<file path="config.mk">
export PLATFORM = asap7
export DESIGN_NAME = ofdm_output_serializer
export DESIGN_NICKNAME = d
export VERILOG_FILES = /design/src/rtl/ofdm_output_serializer.sv
export SDC_FILE = /design/constraint.sdc
export NUM_CORES = 2
export LEC_CHECK = 0
export BUFFER_PORTS_ARGS = -buffer_cell BUFx2_ASAP7_75t_R
export CAP_MARGIN = 20
export CORE_ASPECT_RATIO = 1.4
export CORE_MARGIN = 1
export CORE_UTILIZATION = 32
export CORNER = WC
export CTS_BUF_LIST = BUFx4_ASAP7_75t_R
export CTS_CLUSTER_DIAMETER = 15
export CTS_CLUSTER_SIZE = 40
export DETAILED_ROUTE_END_ITERATION = 7
export PLACE_DENSITY = 0.62
export SETUP_SLACK_MARGIN = 10.0
export SYNTH_ARGS = -nofsm -noshare
export SYNTH_HDL_FRONTEND = slang
export SYNTH_SLANG_ARGS = --single-unit
</file>
<file path="constraint.sdc">
# times in ps, capacitances in fF
create_clock -name clk -period 643 [get_ports clk]
set_clock_uncertainty 20 [all_clocks]
set_input_delay 128.6 -clock clk [delete_from_list [all_inputs] [get_ports clk]]
set_output_delay 128.6 -clock clk [all_outputs]
set_load 0.5 [all_outputs]
</file>
<file path="src/rtl/ofdm_output_serializer.sv">
// rtl/ofdm_output_serializer.sv - wide-to-narrow OFDM output serializer with one-entry holding register
module ofdm_output_serializer #(
  parameter  int IN_WIDTH   = 304,
  parameter  int OUT_WIDTH  = 16,
  parameter  bit MSB_FIRST  = 1'b0,
  localparam int NUM_CHUNKS = IN_WIDTH / OUT_WIDTH,
  localparam int CW         = $clog2(NUM_CHUNKS + 1)
) (
  input  logic                 clk,
  input  logic                 reset_n,
  input  logic                 in_valid,
  output logic                 in_ready,
  input  logic [IN_WIDTH-1:0]  in_data,
  input  logic [CW-1:0]        in_chunks,
  output logic [OUT_WIDTH-1:0] out_data,
  output logic                 out_valid,
  input  logic                 out_ready,
  output logic                 out_last,
  output logic                 done
);

  localparam logic [CW-1:0] MAX_LEN = CW'(NUM_CHUNKS);

  // Active symbol being drained, plus a one-deep holding slot for the next one
  logic [IN_WIDTH-1:0]  r_act;
  logic [CW-1:0]        r_cnt;
  logic [CW-1:0]        r_len;
  logic                 r_busy;
  logic [IN_WIDTH-1:0]  r_hold_data;
  logic [CW-1:0]        r_hold_len;
  logic                 r_hold_full;
  logic                 r_done;

  logic                 w_in_acc;
  logic                 w_out_acc;
  logic                 w_last;
  logic                 w_last_acc;
  logic [CW-1:0]        w_in_len;
  logic [OUT_WIDTH-1:0] w_beat;
  logic [IN_WIDTH-1:0]  w_act_shifted;

  // in_ready comes straight from a flop so upstream sees no combinational path
  assign in_ready   = !r_hold_full;
  assign w_in_acc   = in_valid && !r_hold_full;
  assign w_out_acc  = r_busy && out_ready;
  assign w_last     = r_busy && (r_cnt == (r_len - CW'(1)));
  assign w_last_acc = w_out_acc && w_last;

  // Out-of-range lengths (0 or too large) mean a full symbol
  assign w_in_len = ((in_chunks == '0) || (in_chunks > MAX_LEN)) ? MAX_LEN : in_chunks;

  // Beat order is fixed at elaboration: low chunk first, or top chunk first
  assign w_beat        = MSB_FIRST ? r_act[IN_WIDTH-1 -: OUT_WIDTH] : r_act[OUT_WIDTH-1:0];
  assign w_act_shifted = MSB_FIRST ? (r_act << OUT_WIDTH) : (r_act >> OUT_WIDTH);

  assign out_valid = r_busy;
  assign out_data  = r_busy ? w_beat : '0;
  assign out_last  = w_last;
  assign done      = r_done;

  // Load/shift/hold sequencing; a final-beat accept reloads from HOLD first, then from the input
  always_ff @(posedge clk) begin
    if (!reset_n) begin
      r_act       <= '0;
      r_cnt       <= '0;
      r_len       <= '0;
      r_busy      <= 1'b0;
      r_hold_data <= '0;
      r_hold_len  <= '0;
      r_hold_full <= 1'b0;
      r_done      <= 1'b0;
    end else begin
      r_done <= w_last_acc;
      if (!r_busy) begin
        if (w_in_acc) begin
          r_act  <= in_data;
          r_len  <= w_in_len;
          r_cnt  <= '0;
          r_busy <= 1'b1;
        end
      end else if (w_last_acc) begin
        if (r_hold_full) begin
          // in_ready is low this cycle, so no input can collide with the reload
          r_act       <= r_hold_data;
          r_len       <= r_hold_len;
          r_cnt       <= '0;
          r_hold_full <= 1'b0;
        end else if (w_in_acc) begin
          r_act <= in_data;
          r_len <= w_in_len;
          r_cnt <= '0;
        end else begin
          r_busy <= 1'b0;
        end
      end else begin
        if (w_out_acc) begin
          r_act <= w_act_shifted;
          r_cnt <= r_cnt + CW'(1);
        end
        if (w_in_acc) begin
          r_hold_data <= in_data;
          r_hold_len  <= w_in_len;
          r_hold_full <= 1'b1;
        end
      end
    end
  end

endmodule

</file>
After elaboration in Yosys (flattened, before gate mapping). Index checks and enable logic that the tools add are counted.

Bits in registers: 626. Bits of input ports: 313. Output and inout bits: 20. Word-level logic and storage cells: 47.

$add $sub $neg: 2. $lt $le $gt $ge: 1. Eq/ne operators: 3. Mux-type cells: 22. Bitwise logic cells: 1. Reductions and logical operators: 10.

Operator list (count): two-way mux 304 bit (5); two-way mux 5 bit (10); two-way mux 16 bit (1); two-way mux 1 bit (6); adder 5 x 1 -> 5 bit, second input constant (1); == test 5 bit (1); > comparator 5 bit, second input constant (1); zero test 5 bit (1); subtractor 5 x 1 -> 5 bit, second input constant (1); logical AND 1 bit (4); != test 3 x 1 -> 1 bit, second input constant (1); AND reduction 3 bit (1); != test 2 x 1 -> 1 bit, second input constant (1); AND reduction 2 bit (1); nonzero test 2 bit (1); zero test 1 bit (1); logical OR 1 bit (1); inverter 1 bit (1).

Depth between registers and ports, before layout.
Word-level depth: 7. Gate-level depth with buffers: 11. Gate-level depth less buffers: 7.

Worst setup path before layout. Ideal clock, no wire load.

Path kind: reg-to-output. From: reg r_busy, in the netlist out_valid. To: out out_data[10]. Arrival time: 458.8 ps. Data required time: 494.4 ps. Setup slack: 35.6 ps. Cell stages (with the launch flop): 8. Path buffers: 6. Cell sequence: DFFHQNx1 > BUFx2 > BUFx2 > BUFx2 > BUFx2 > BUFx2 > BUFx2 > NOR2x1.

Word-level cells in the longest chain between the ends: 1.

RTL lines: from (decl) (line 28) `logic r_busy;`; from (signal assigned) (line 67) `r_busy <= 1'b0;`; from (signal assigned) (line 79) `r_busy <= 1'b1;`; from (signal assigned) (line 93) `r_busy <= 1'b0;`; two-way mux 16 bit (line 57) `assign out_data = r_busy ? w_beat : '0;`; to (decl) (line 15) `output logic [OUT_WIDTH-1:0] out_data,`.

Every way passes these cells.

Final worst setup path.
From: reg r_len[2]. To: out out_last.

Word-level cells in the longest chain between the ends: 3.

RTL lines: from (decl) (line 27) `logic [CW-1:0] r_len;`; from (signal assigned) (line 77) `r_len <= w_in_len;`; from (signal assigned) (line 85) `r_len <= r_hold_len;`; from (signal assigned) (line 90) `r_len <= w_in_len;`; subtractor 5 x 1 -> 5 bit (line 46) `assign w_last = r_busy && (r_cnt == (r_len - CW'(1)));`; == test 5 bit (line 46); logical AND 1 bit (line 46); to (decl) (line 18) `output logic out_last,`.

Every way passes these cells.

==> results.ini <==
[run_status]
status=finished, violations left
violations=negative setup slack

[finish]
stdcell_area_um2=670.1
layout.area.seq_um2=182.6
nets=5883
multiInputGateArea_um2=340.0
fillers=8982
drive_gt1_share_pct=43.48
insertedDiodeCount=0
finalCoreUtilization_pct=35.47
area_growth_pct=9.944

[grt]
grt_pass1_vias=45589
grt_overflow=0
m3_usage_pct=21.76
grt_pass1_wl_mm=27.62
grtUsagem2_pct=24.66
grtUsagem4_pct=1.852
grt_usage_pct=10.38
busiest_layer=M2
grt_max_degree=96

[yosys]
syn_inst=5160
synth_fa_ha_area_share_pct=0
syn_area_um2=609.5
synthXorXnorAreaFrac_pct=0.2679
synth_comb_area_leader=compound AO/OA/AOI/OAI gates
yosys.area.top_type=DFFHQNx1
synthesis.nets=5473
synth_cell_types=37
synth-seq-area-share_pct=29.95
synth_compound_area_share_pct=32.51
synthTopCellsByArea=DFFHQNx1 30%, OA211x2 13%, BUFx2 11%
ys_warn_count=1
synth_top_area_share_pct=29.95
postSynthAreaPerCell_um2=0.1181
ys_seq_elements=626
synth_simple_gate_area_share_pct=22.77

[floorplanning]
core_area_um2=1889
die-height_um=53.64
row_count=190
initial_core_util_pct=32.26
ioPinCount=333
die_x_um=38.88
die-area_um2=2086

[timing]
setup-violations-final=17
slew_headroom_pct=16.31
maxSlewViolCount=0
fin_crit_sh_pct=109.2
fin_ws_ps=-59.25
timing.hold.ws_ps=18.05
hold_viol=0
fmax_mhz=1424
rsz0062_at_grt=true
finalCriticalPeriod_ps=702.3
tightest_slew_ps=267.8

[route]
vias=52373
postRouteAntennaNets=0
route.m4.wl_mm=2.210
m2_length_mm=6.914
wl_per_cell_um=3.170
avgViaCountPerCell=8.645
drc=0
drtPass1Iterations=5
first_iter_violations=1663
drt_wl_total_mm=19.21
route.m3.wl_mm=9.571

[pwr]
p_leak_nw=8077
vdd_ir_drop_max_uv=1714
power.density_nw_per_um2=3286

[worst_setup_path]
crit_type=flop to output pin
worstPathCellList=BUFx3, AND3x1, XNOR2x2, AND3x4, NAND2x2, INVx3, BUFx3
startpoint_type=flop
cpPeakStageDelay_ps=113
r2r_slack_ps=-7
end_kind=output pin
slowest_stage=DFFHQNx1
arrival_ps=554
crit_path_frequent_cell=BUFx3
cp_max_fo=3
critPathRequiredTime_ps=494

[clock_network]
numCtsBuffers=23
cts_htree_levels=1
cts_root_buffer=BUFx4
cts_sinks=626
clk_pin_slew_ps=109
clock_path_buffers=3
insertion_delay_ps=195
cts_tree=done

[placed_design]
detailedPlacementHpwl_mm=11.68
dpl_cell_area_um2=591.5
portBuffers=332
gp_congestion=0.5637

[min_path]
hold_class=primary input to flop

[run]
max_cap_viol_count=0

[report_power, final]
group | switching, mW | internal (mW)
clock network | 0.324 | 0.0823
registers | 0.0627 | 1.01
logic | 0.348 | 0.365
[cell type report]
cell class                      instances  share of cell area [%]
Clock buffer                           24                  0.3655
Clock inverter                         13                  0.5548
Multi-Input combinational cell       3234                   50.74
Timing Repair Buffer                 1376                   16.96
Tap cell                              476                   2.071
Sequential cell                       626                   27.25
Inverter                              309                   2.058
[cells in the mapped netlist (all sizes together)]
| master | count |
|---|---|
| AO32 | 104 |
| INV | 309 |
| AOI211 | 13 |
| OR2 | 137 |
| AO222 | 39 |
| OAI22 | 35 |
| AO21 | 229 |
| AOI21 | 143 |
| AND3 | 336 |
| OA211 | 674 |
| AND4 | 1 |
| NOR2 | 271 |
| OA222 | 36 |
| DFFHQN | 626 |
| AND2 | 36 |
| OR3 | 163 |
| OA21 | 45 |
| OR4 | 100 |
| AO22 | 2 |
| BUF | 991 |
| AO221 | 197 |
| AOI22 | 3 |
| NAND2 | 524 |
| AO31 | 2 |
| OA33 | 3 |
| XNOR2 | 7 |
| OAI21 | 131 |
| XOR2 | 3 |
[cell families after synthesis]
group | count (synthesis)
simple gates | 1568
flops | 626
xor+xnor | 10
compound gates | 1656
buf+inv | 1300
[layer usage]
layer  up-vias  share of wire [%]
M7           -              0.068
M6           2                  0
M5           2                2.6
M4         362                 12
M3        4247                 50
M2       28830                 36
M1       18930                  -
[repair_timing]
action                                  CTS  global route
endpoints found under the setup margin   20           386
setup buffers                            30            20
hold endpoints to repair                476            90
resized for setup                        78           115
pin swaps                                 6             6
hold buffers                            723            90
gates cloned                              7             8
[placed cells by master (no fill, tap or decap), types with 7 or more instances in the layout]
cell | Yosys | routed
BUFx12f | 2 | 24
AOI211x1 | 13 | 13
BUFx4 | 0 | 26
AND3x1 | 334 | 333
OA222x2 | 36 | 36
AND2x2 | 36 | 36
BUFx3 | 28 | 44
AO32x1 | 104 | 104
DFFHQNx1 | 626 | 624
AO222x2 | 39 | 39
BUFx16f | 0 | 7
OA211x2 | 674 | 674
OR4x1 | 100 | 100
OAI22x1 | 35 | 35
OAI21x1 | 131 | 131
BUFx6f | 21 | 48
NAND2x1 | 524 | 519
BUFx4f | 5 | 7
AO21x1 | 228 | 228
AO221x1 | 197 | 197
BUFx8 | 0 | 9
NOR2x1 | 271 | 255
OR2x2 | 137 | 137
BUFx5 | 2 | 22
AOI21x1 | 143 | 143
BUFx2 | 933 | 1208
OA21x2 | 45 | 45
OR3x1 | 163 | 163
NOR2x2 | 0 | 16
INVx1 | 309 | 303
[worst paths after layout]
check | start | endpoint | cells after the start
max reg2reg | r_len[2]$_SDFFE_PN0P_ | r_hold_data[247]$_SDFFE_PN0P_ | 11
max | r_len[2]$_SDFFE_PN0P_ | out_last | 7
min reg2reg | r_hold_data[18]$_SDFFE_PN0P_ | r_act[18]$_SDFFE_PN0P_ | 3
min | in_data[236] | r_act[236]$_SDFFE_PN0P_ | 7
[worst max-delay path: cells and delay by family, from the launching register on]
kind | cells | cell delay [ps]
flip-flops | 1 | 113
AND/OR/NAND/NOR | 3 | 102
buffers and inverters | 3 | 83
XOR/XNOR | 1 | 58
[metrics by stage]
stage	power (mW)	setup slack (ps)	setup TNS [ps]	cells
after floorplan	1.663	35.59	0	5160
after global placement	1.713	28.85	0	5150
after detailed placement	1.719	20.45	0	5150
after CTS	2.180	-69.67	-667.9	5945
after global routing	2.262	-91.33	-355.6	6058
final	2.202	-59.25	-120.9	6058
[sequential cells by signal, indices dropped and copies added, names as in the netlist]
register,cells
done,1
r_cnt,5
r_hold_data,304
r_hold_full,1
r_len,5
r_hold_len,5
r_act,304
out_valid,1
No activity file was read; power rests on OpenSTA's default activity.
